File: config.mk
export PLATFORM = asap7
export DESIGN_NAME = highrun_monitor
export DESIGN_NICKNAME = d
export VERILOG_FILES = /design/src/rtl/highrun_pkg.sv /design/src/rtl/highrun_evt_counter.sv /design/src/rtl/highrun_monitor.sv
export SDC_FILE = /design/constraint.sdc
export NUM_CORES = 1
export LEC_CHECK = 0
export ABC_AREA = 1
export BUFFER_PORTS_ARGS = -buffer_cell BUFx2_ASAP7_75t_R
export CORE_ASPECT_RATIO = 0.9
export CORE_MARGIN = 1.5
export CORE_UTILIZATION = 59
export CORNER = BC
export DETAILED_ROUTE_END_ITERATION = 8
export PLACE_DENSITY = 0.86
export SLEW_MARGIN = 25
export SYNTH_ARGS = -nofsm -noshare
export SYNTH_HDL_FRONTEND = slang
export SYNTH_SLANG_ARGS = --single-unit
File: constraint.sdc
# times in ps, capacitances in fF
create_clock -name clk -period 413 [get_ports clk]
set_input_delay 41.3 -clock clk [delete_from_list [all_inputs] [get_ports clk]]
set_output_delay 41.3 -clock clk [all_outputs]
set_load 1 [all_outputs]
File: src/rtl/highrun_pkg.sv
// Shared types and default widths for the programmable consecutive-high run monitor.
package highrun_pkg;

  typedef enum logic [1:0] {
    IDLE  = 2'd0,
    COUNT = 2'd1,
    RUN   = 2'd2
  } highrun_state_t;

  localparam int DEFAULT_CNT_W = 8;
  localparam int DEFAULT_EVT_W = 16;

endpackage

File: src/rtl/highrun_evt_counter.sv
// Saturating event counter: counts inc pulses up to all-ones; clr has priority over inc.
module highrun_evt_counter #(
  parameter int EVT_W = 16
) (
  input  logic             clk,
  input  logic             rst_n,
  input  logic             inc,
  input  logic             clr,
  output logic [EVT_W-1:0] count
);

  always_ff @(posedge clk or negedge rst_n) begin
    if (!rst_n) begin
      count <= '0;
    end else if (clr) begin
      count <= '0;
    end else if (inc && (count != {EVT_W{1'b1}})) begin
      count <= count + 1'b1;
    end
  end

endmodule

File: src/rtl/highrun_monitor.sv
// Consecutive-high run detector with a programmable threshold loaded over a config handshake.
// Optional run-entry counter is built only when HIGHRUN_EVT_CNT_EN is defined.
module highrun_monitor
  import highrun_pkg::*;
#(
  parameter int CNT_W          = DEFAULT_CNT_W,
  parameter int DEFAULT_THRESH = 2,
  parameter int EVT_W          = DEFAULT_EVT_W
) (
  input  logic             clk,
  input  logic             rst_n,
  input  logic             data_in,
  input  logic             cfg_valid,
  input  logic [CNT_W-1:0] cfg_threshold,
  output logic             cfg_ready,
  output logic             run_out,
  output logic             run_start,
  input  logic             evt_clr,
  output logic [EVT_W-1:0] evt_count
);

  highrun_state_t   state;
  logic [CNT_W-1:0] cnt;
  logic [CNT_W-1:0] thresh;
  logic [CNT_W-1:0] cnt_inc;
  logic             run_out_q;
  logic             cfg_accept;

  // Config handshake: a threshold transfers on any rising edge where cfg_valid and
  // cfg_ready are both high; cfg_valid may be held and is taken in the first non-RUN cycle.
  assign cfg_ready  = (state != RUN);
  assign cfg_accept = cfg_valid && cfg_ready;
  assign cnt_inc    = cnt + 1'b1;

  always_ff @(posedge clk or negedge rst_n) begin
    if (!rst_n) begin
      state  <= IDLE;
      cnt    <= '0;
      thresh <= CNT_W'(DEFAULT_THRESH);
    end else if (cfg_accept) begin
      // A zero threshold would never be reachable from IDLE, so it is treated as 1.
      thresh <= (cfg_threshold == '0) ? CNT_W'(1) : cfg_threshold;
      cnt    <= '0;
      state  <= IDLE;
    end else if (!data_in) begin
      cnt   <= '0;
      state <= IDLE;
    end else if (state != RUN) begin
      cnt   <= cnt_inc;
      state <= (cnt_inc == thresh) ? RUN : COUNT;
    end
  end

  always_ff @(posedge clk or negedge rst_n) begin
    if (!rst_n) begin
      run_out_q <= 1'b0;
    end else begin
      run_out_q <= run_out;
    end
  end

  assign run_out   = (state == RUN);
  assign run_start = run_out && !run_out_q;

`ifdef HIGHRUN_EVT_CNT_EN
  highrun_evt_counter #(
    .EVT_W (EVT_W)
  ) u_evt_counter (
    .clk   (clk),
    .rst_n (rst_n),
    .inc   (run_start),
    .clr   (evt_clr),
    .count (evt_count)
  );
`else
  logic unused_evt_clr;
  assign unused_evt_clr = evt_clr;
  assign evt_count      = '0;
`endif

endmodule
==> reports/results.ini, run 1 <==
[synthesis]
netlist_instances = 138
seq_area_frac_synth_pct = 38.9
synth_warnings = 1
netlist_area_um2 = 18.5
avgSynthCellArea_um2 = 0.134
synth_seq_cells = 19
yosysUniqueCellTypes = 26

[timing]
final.setup_skew_ps = 2.62
min_period_over_period_pct = 51.0
max-slew-margin-rel_pct = 80.1
worst_pin_slew_ps = 63.7
layout_min_cycle_time_ps = 211
max_freq_mhz = 4750
finalSetupViolCount = 0
rsz0062_at_grt = no
tns_ps = 0
drv_slew = 0
hold_viol_final = 0

[die]
core-area_um2 = 30.2
initial_core_util_pct = 61.3
dieHeight_um = 8.32
die_w_um = 8.91
fp.dieArea_um2 = 74.0
num_rows = 19
io_pins = 32

[routing]
viasPerCell = 5.64
dr_total_vias = 1185
post_drt_wl_per_cell_um = 1.51
dr.pass1.iters = 2
postRouteAntennaNets = 0
drc = 0
wl_um = 317
drt_iter0_drc = 6

[clock_network]
cts-root-buf = BUFx2
hold_buffers = 0
numCtsBuffers = 3
cts_tree = built
cts_max_path_buffers = 2
post_cts_resized = 0
htreeDepth = 1
clkSlewWorstSetupHoldPaths_ps = 24
cts_setup_buffers = 0
clk_latency_ps = 34
cts.sinks = 19

[placement]
place.gp.congestion = 0.546
hpwl_um = 267
numPortBuffers = 14

[run]
max_cap_violations = 0

[hold_path]
hp-class = in -> async

[worst_setup_path]
crit_type = reg -> reg
critPathLaunchType = register
required_ps = 437
crit_path_end_kind = register
path_max_fanout = 6
cp.arrival_ps = 235

[cells_and_area]
mostFrequentLayoutCells = INVx1 (20), DFFASRHQNx1 (19), TIEHIx1 (19), BUFx2 (18), TIELOx1 (16)
area_growth_pct = 13.8
drive_gt1_share_pct = 19.2
n_antenna_cell = 0
layout_commonest_cell = INVx1
fillers = 166
finalNetCount = 186

[pwr]
power_leakage_nw = 9.51
total_power_w = 0.000115
vdd_drop_max_mv = 2.66
power.density_nw_per_um2 = 5480

[grt]
grt_pass1_wl_um = 535
grt_pass1_vias = 1188
track_usage_pct = 5.70
grt_overflow_total = 0
grt_max_degree = 20

[status]
outcome = finished, final reports clean

==> synthesized netlist by cell type, drive strengths merged <==
| master | count | area, um^2 |
|---|---|---|
| NOR2 | 15 | 1.43 |
| XNOR2 | 1 | 0.160 |
| AOI21 | 4 | 0.467 |
| AOI22 | 1 | 0.146 |
| TIEHI | 1 | 0.0437 |
| NAND2 | 8 | 0.758 |
| OR2 | 1 | 0.0875 |
| AND2 | 4 | 0.525 |
| TIELO | 1 | 0.0437 |
| OAI21 | 6 | 0.700 |
| AO32 | 7 | 0.816 |
| NOR3 | 3 | 0.481 |
| OR4 | 2 | 0.204 |
| NAND3 | 4 | 0.642 |
| BUF | 17 | 1.31 |
| AND3 | 7 | 0.612 |
| AO21 | 9 | 0.787 |
| INV | 21 | 0.948 |
| DFFASRHQN | 19 | 7.20 |
| XOR2 | 7 | 1.15 |
==> stage by stage <==
step	hold WS, ps	util, %	cells	area [um^2]	setup WS [ps]
final	11.3	69.8	210	21.1	202
after global routing	10.2	69.8	210	21.1	196
after CTS	11.7	69.8	210	21.1	203
after detailed placement	42.2	68.8	206	20.8	204
after global placement	42.0	68.8	206	20.8	207
after floorplan	15.5	-	171	20.0	222
==> power breakdown <==
| group | switching (W) | leakage, nW | internal [W] |
|---|---|---|---|
| Clock | 0.0000214 | 0.174 | 0.0000130 |
| Sequential | 0.00000338 | 2.05 | 0.0000500 |
| Combinational | 0.0000152 | 7.29 | 0.0000124 |
| Total | 0.0000400 | 9.51 | 0.0000754 |
==> metal layers <==
metal  routed length, um  global-route usage (%)
M5                    11                    2.13
M7                     0                       0
M2                   109                    11.3
M4                    44                    2.97
M6                     0                       0
M3                   152                    11.5
==> worst paths after layout <==
| path | slack (ps) | start | to | cells after the start |
|---|---|---|---|---|
| setup / recovery | 202 | cnt[0] | state[0] | 8 |
| hold / removal | 11 | rst_n | run_out_q | 1 |
| setup reg to reg | 202 | cnt[0] | state[0] | 8 |
| hold reg to reg | 43 | thresh[0] | thresh[0] | 1 |
| max in group asynchronous | 371 | rst_n | thresh[1] | 1 |
| min in group clk | 18 | cfg_threshold[0] | thresh[0] | 3 |
==> area by class of cell <==
type / count / area (um^2) / share of cell area, %
timing repair buffer: 14 / 1.02 / 4.84
sequential: 19 / 7.20 / 34.2
clock buffer: 4 / 0.292 / 1.38
tap: 38 / 1.11 / 5.26
inverter: 21 / 0.948 / 4.50
tie: 35 / 1.53 / 7.27
multi-input combinational: 79 / 8.97 / 42.6
==> critical path, cell delays in order (launching register included) <==
cell and delay [ps]:
DFFASRHQNx1 67, NOR2x2 28, NAND2x2 20, OAI21x1 11
NAND2x1 13, XOR2x1 17, NOR2x1 12, NAND3x1 15
AND2x4 16
==> sequential cells by signal, summed over array words and instances, names as in the netlist <==
name       count
run_out_q      1
thresh         8
state          2
cnt            8
==> cells by family after synthesis <==
group                     synth area share (%)
DFF                                       38.9
AOI/OAI and AO/OA                         15.7
other                                    0.472
buffers and inverters                     12.2
xor gates and xnor gates                  7.09
and+or+nand+nor                           25.6
Power figures use the tool's default switching activity.
==> run 2, diff against run 1 <==
--- a/config.mk
+++ b/config.mk
@@ -9,10 +9,10 @@
 export BUFFER_PORTS_ARGS = -buffer_cell BUFx2_ASAP7_75t_R
 export CORE_ASPECT_RATIO = 0.9
 export CORE_MARGIN = 1.5
-export CORE_UTILIZATION = 59
+export CORE_UTILIZATION = 49
 export CORNER = BC
 export DETAILED_ROUTE_END_ITERATION = 8
-export PLACE_DENSITY = 0.86
+export PLACE_DENSITY = 0.77
 export SLEW_MARGIN = 25
 export SYNTH_ARGS = -nofsm -noshare
 export SYNTH_HDL_FRONTEND = slang
==> constraint.sdc (replaced) <==
# times in ps, capacitances in fF
create_clock -name clk -period 170 [get_ports clk]
set_input_delay 17 -clock clk [delete_from_list [all_inputs] [get_ports clk]]
set_output_delay 17 -clock clk [all_outputs]
set_load 1 [all_outputs]
==> reports/results.ini, run 2 (synthesis results as in run 1) <==
[status]
outcome = finished with violations
failed_checks = negative setup slack

[routing]
wl_um = 356
dr_total_vias = 1316
drc = 0
drt_iter0_drc = 31
post_drt_wl_per_cell_um = 1.48
postRouteAntennaNets = 0
dr.pass1.iters = 3
viasPerCell = 5.46

[placement]
post-place-ws_ps = -25.8
hpwl_um = 295
place.gp.congestion = 0.523
numPortBuffers = 14

[die]
dieHeight_um = 8.83
initial_core_util_pct = 50.8
die_w_um = 9.48
fp.dieArea_um2 = 83.7
core-area_um2 = 36.4
io_pins = 32
num_rows = 21

[grt]
grt_overflow_total = 0
grt_pass1_wl_um = 591
track_usage_pct = 5.54
grt_pass1_vias = 1316
grt_max_degree = 19

[worst_setup_path]
critPathLaunchType = register
crit_family = simple AND/OR/NAND/NOR gates
critPathMaxStageDelay_ps = 62
crit_path_end_kind = register
worst_path_most_repeated_cell = XOR2x2
crit_slowest_cell = DFFASRHQNx1
required_ps = 195
path_max_fanout = 5
crit_type = reg -> reg
crit_chain = NOR2x2, XOR2x2, XOR2x2, NAND2x1, NOR2x1, NAND3x1, AND2x4
path_buf_inv = 0
cp.arrival_ps = 221

[hold_path]
hp-class = in -> reg

[cells_and_area]
n_antenna_cell = 0
multiInputGateArea_um2 = 8.97
fillers = 198
seqCellArea_um2 = 7.20
area_growth_pct = 27.7
reg.largest.list = cnt (8), thresh (8), state (2)
drive_gt1_share_pct = 30.7
finalNetCount = 213
layout_commonest_cell = BUFx2
mostFrequentLayoutCells = BUFx2 (26), INVx1 (19), DFFASRHQNx1 (19), TIEHIx1 (19), BUFx3 (17)

[pwr]
power.density_nw_per_um2 = 13700
total_power_w = 0.000325
power_leakage_nw = 12.6
p_seq_share_pct = 39.9
p_comb_share_pct = 23.3
vdd_drop_max_mv = 4.62
switching_share_pct = 31.9
clockPowerShare_pct = 36.8
switchingPower_w = 0.000104
p_int_w = 0.000221

[timing]
min_period_over_period_pct = 115
layout_min_cycle_time_ps = 196
final.setup_skew_ps = 2.97
drv_slew = 0
max-slew-margin-rel_pct = 80.6
setup_ws_ps = -26.2
finalSetupViolCount = 3
max_freq_mhz = 5100
timing.hold.ws_ps = 2.25
rsz0062_at_grt = yes
hold_viol_final = 0
worst_pin_slew_ps = 62.0

[clock_network]
cts_max_path_buffers = 2
cts_tree = built
numCtsBuffers = 3
htreeDepth = 1
cts-root-buf = BUFx2
clk_latency_ps = 35
clkSlewWorstSetupHoldPaths_ps = 26
cts.sinks = 19

[run]
max_cap_violations = 0

run 2: cell types whose count changed in the layout (fill, tap and decap cells not counted), sizes merged:
cell	change
BUF	+27
run 2: worst register-to-register path: cells and delay by family (launching register included):
kind             cells  stage delay, ps
XOR/XNOR             2              51
flip-flops           1              62
AND/OR/NAND/NOR      5              74
run 2: per-stage QoR:
stage / std cells / util, % / TNS (ps) / area, um^2
global route: 241 / 64.9 / -64.3 / 23.6
finish: 241 / 64.9 / -52.7 / 23.6
global placement: 226 / 61.2 / -39.2 / 22.3
CTS: 241 / 64.7 / -48.5 / 23.6
floorplan: 171 / - / -28.7 / 20.0
detailed placement: 226 / 61.2 / -46.8 / 22.3
run 2: timing repair:
action	in CTS	in global routing
endpoints found under the hold margin	22	0
gates resized for setup	0	3
hold buffers	9	0
pin swaps	10	5
setup endpoints to repair	3	4
setup buffers	2	0
run 2: per-layer routing:
layer,share of wire [%],routed length [um],GRT usage [%],vias up
M7,0,0,0,-
M6,0,0,0,0
M5,3.7,13,1.73,0
M4,11,40,2.51,18
M3,51,181,11.5,84
M2,34,121,11.3,697
M1,-,-,-,517
run 2: final timing paths:
| kind | slack (ps) | endpoint | startpoint | depth (start not counted) |
|---|---|---|---|---|
| hold / removal | 2 | cnt[1] | data_in | 2 |
| hold reg to reg | 45 | thresh[0] | thresh[0] | 1 |
| setup reg to reg | -26 | state[0] | cnt[0] | 7 |
| max in group asynchronous | 119 | cnt[7] | rst_n | 5 |
| min in group asynchronous | 3 | thresh[1] | rst_n | 4 |
| setup / recovery | -26 | state[0] | cnt[0] | 7 |
run 2: power groups by stage:
stage	Combinational, W	Clock, W	Sequential, W
after CTS	0.0000748	0.000120	0.000129
after global routing	0.0000797	0.000126	0.000130
after floorplan	0.0000627	0	0.000131
final	0.0000756	0.000120	0.000129
after global placement	0.0000687	0	0.000133
after detailed placement	0.0000696	0	0.000133
run 2: final cells by class:
type	count	share of cell area, %
clock buffer	4	1.91
inverter	21	4.07
multi-input combinational	79	37.9
sequential	19	30.5
tap	42	5.18
tie	35	6.47
timing repair buffer	41	14.0
==> run 3, diff against run 2 <==
--- a/config.mk
+++ b/config.mk
@@ -7,12 +7,14 @@
 export LEC_CHECK = 0
 export ABC_AREA = 1
 export BUFFER_PORTS_ARGS = -buffer_cell BUFx2_ASAP7_75t_R
+export CELL_PAD_IN_SITES_DETAIL_PLACEMENT = 1
+export CELL_PAD_IN_SITES_GLOBAL_PLACEMENT = 1
 export CORE_ASPECT_RATIO = 0.9
 export CORE_MARGIN = 1.5
-export CORE_UTILIZATION = 49
+export CORE_UTILIZATION = 38
 export CORNER = BC
 export DETAILED_ROUTE_END_ITERATION = 8
-export PLACE_DENSITY = 0.77
+export PLACE_DENSITY_LB_ADDON = 0.1
 export SLEW_MARGIN = 25
 export SYNTH_ARGS = -nofsm -noshare
 export SYNTH_HDL_FRONTEND = slang
==> reports/results.ini, run 3 (synthesis results as in run 1) <==
[placement]
numPortBuffers = 14
placed_cell_area_um2 = 22.4
hpwl_um = 327
post-place-ws_ps = -25.1
place.gp.congestion = 0.497

[timing]
tns_ps = -51.2
layout_min_cycle_time_ps = 198
worst_pin_slew_ps = 58.1
max_freq_mhz = 5050
rsz0062_at_grt = yes
hold_viol_final = 0
final.setup_skew_ps = 3.44
min_period_over_period_pct = 116
max-slew-margin-rel_pct = 81.8
finalSetupViolCount = 3
setup_ws_ps = -28.0
drv_slew = 0

[worst_setup_path]
required_ps = 194
rr_worst_depth = 7
worstReg2RegStart = cnt[1]
r2r_slack_ps = -28
crit_path_end_kind = register
cp-startpoint = cnt[1]
critPathLaunchType = register
cp-endpoint = state[0]
path_max_fanout = 5
crit_type = reg -> reg
cp.arrival_ps = 222
rr_endpoint = state[0]

[cells_and_area]
drive_gt1_share_pct = 29.1
fillers = 341
reg.largest.list = cnt (8), thresh (8), state (2)
area_growth_pct = 26.1
finalNetCount = 210
n_antenna_cell = 0
final_cell_area_um2 = 23.3
layout_commonest_cell = BUFx2
mostFrequentLayoutCells = BUFx2 (26), INVx1 (20), DFFASRHQNx1 (19), TIEHIx1 (19)

[pwr]
total_power_w = 0.000288
power.density_nw_per_um2 = 12300
vdd_drop_max_mv = 2.73
power_leakage_nw = 11.9

[die]
die_w_um = 10.4
io_pins = 32
core-area_um2 = 47.6
fp.dieArea_um2 = 99.7
num_rows = 24
initial_core_util_pct = 38.9
dieHeight_um = 9.62

[clock_network]
htreeDepth = 1
cts-root-buf = BUFx2
clk_latency_ps = 35
numCtsBuffers = 3
post_cts_resized = 0
clkSlewWorstSetupHoldPaths_ps = 25
cts.sinks = 19
cts_tree = built
cts_max_path_buffers = 2

[routing]
drt_iter0_drc = 27
wl_m4_um = 24
wl_m2_um = 150
drc = 0
post_drt_wl_per_cell_um = 1.57
postRouteAntennaNets = 0
dr.pass1.iters = 2
dr_total_vias = 1300
wl_um = 383
dr_wl_m3_um = 194
viasPerCell = 5.33

[status]
failed_checks = negative setup slack
outcome = finished with violations

[grt]
grt_max_degree = 18
track_usage_pct = 5.08
grt_pass1_wl_um = 641
grt_overflow_total = 0
grt_pass1_vias = 1354

[hold_path]
hp-class = in -> reg
worstHoldPathCells = 2
hp-start = data_in

[run]
max_cap_violations = 0

-- run 3: cell count changes in the layout (fill, tap and decap cells not counted) --
cell | previous run | this run
INVx2 | 1 | 0
BUFx12 | 1 | 0
BUFx6f | 1 | 0
BUFx3 | 17 | 16
INVx1 | 19 | 20
-- run 3: critical path, stage by stage, from the launching register on --
cell	delay, ps
DFFASRHQNx1	62
NOR2x2	22
XOR2x2	30
XOR2x2	20
NAND2x1	9
NOR2x1	10
NAND3x1	18
AND2x4	15
-- run 3: layer usage --
layer	GRT usage [%]	vias up	share of wire [%]
M2	10.1	712	39
M4	1.84	16	6.3
M6	0	0	0
M7	0	-	0
M1	-	511	-
M5	1.48	0	3.4
M3	11.1	61	51
-- run 3: final cells by class --
cell class / count / area [um^2] / share of cell area, %
multi-input cells: 79 / 8.97 / 38.4
flip-flops and latches: 19 / 7.20 / 30.9
tie cells: 35 / 1.53 / 6.56
well taps: 48 / 1.40 / 6.00
repair buffers: 38 / 3.00 / 12.9
clock buffers: 4 / 0.292 / 1.25
inverters: 21 / 0.948 / 4.06
-- run 3: worst min path at each step --
stage	to	slack, ps
after detailed placement	thresh[0]	27
after global routing	cnt[1]	0.7
after global placement	thresh[0]	27
final	cnt[1]	2
after CTS	cnt[1]	2
after floorplan	thresh[1]	-9
-- run 3: where the power goes --
part	total, W	leakage, nW	switching [W]	internal (W)
sequential	0.000129	2.05	0.00000770	0.000121
combinational	0.0000743	9.72	0.0000398	0.0000345
clock	0.0000847	0.174	0.0000532	0.0000315
-- run 3: stage by stage --
step | std cells | util [%] | hold slack, ps
finish | 244 | 49.1 | 1.73
global route | 244 | 49.1 | 0.720
CTS | 243 | 48.9 | 1.67
detailed placement | 231 | 47.0 | 26.6
global placement | 231 | 47.0 | 27.1
floorplan | 171 | - | -8.79
-- run 3: what timing repair did --
item | CTS | global route
endpoints found under the hold margin | 22 | 0
gates cloned | 0 | 0
setup buffers | 0 | 1
pin swaps | 0 | 1
hold buffers | 8 | 0
setup endpoints to repair | 3 | 4
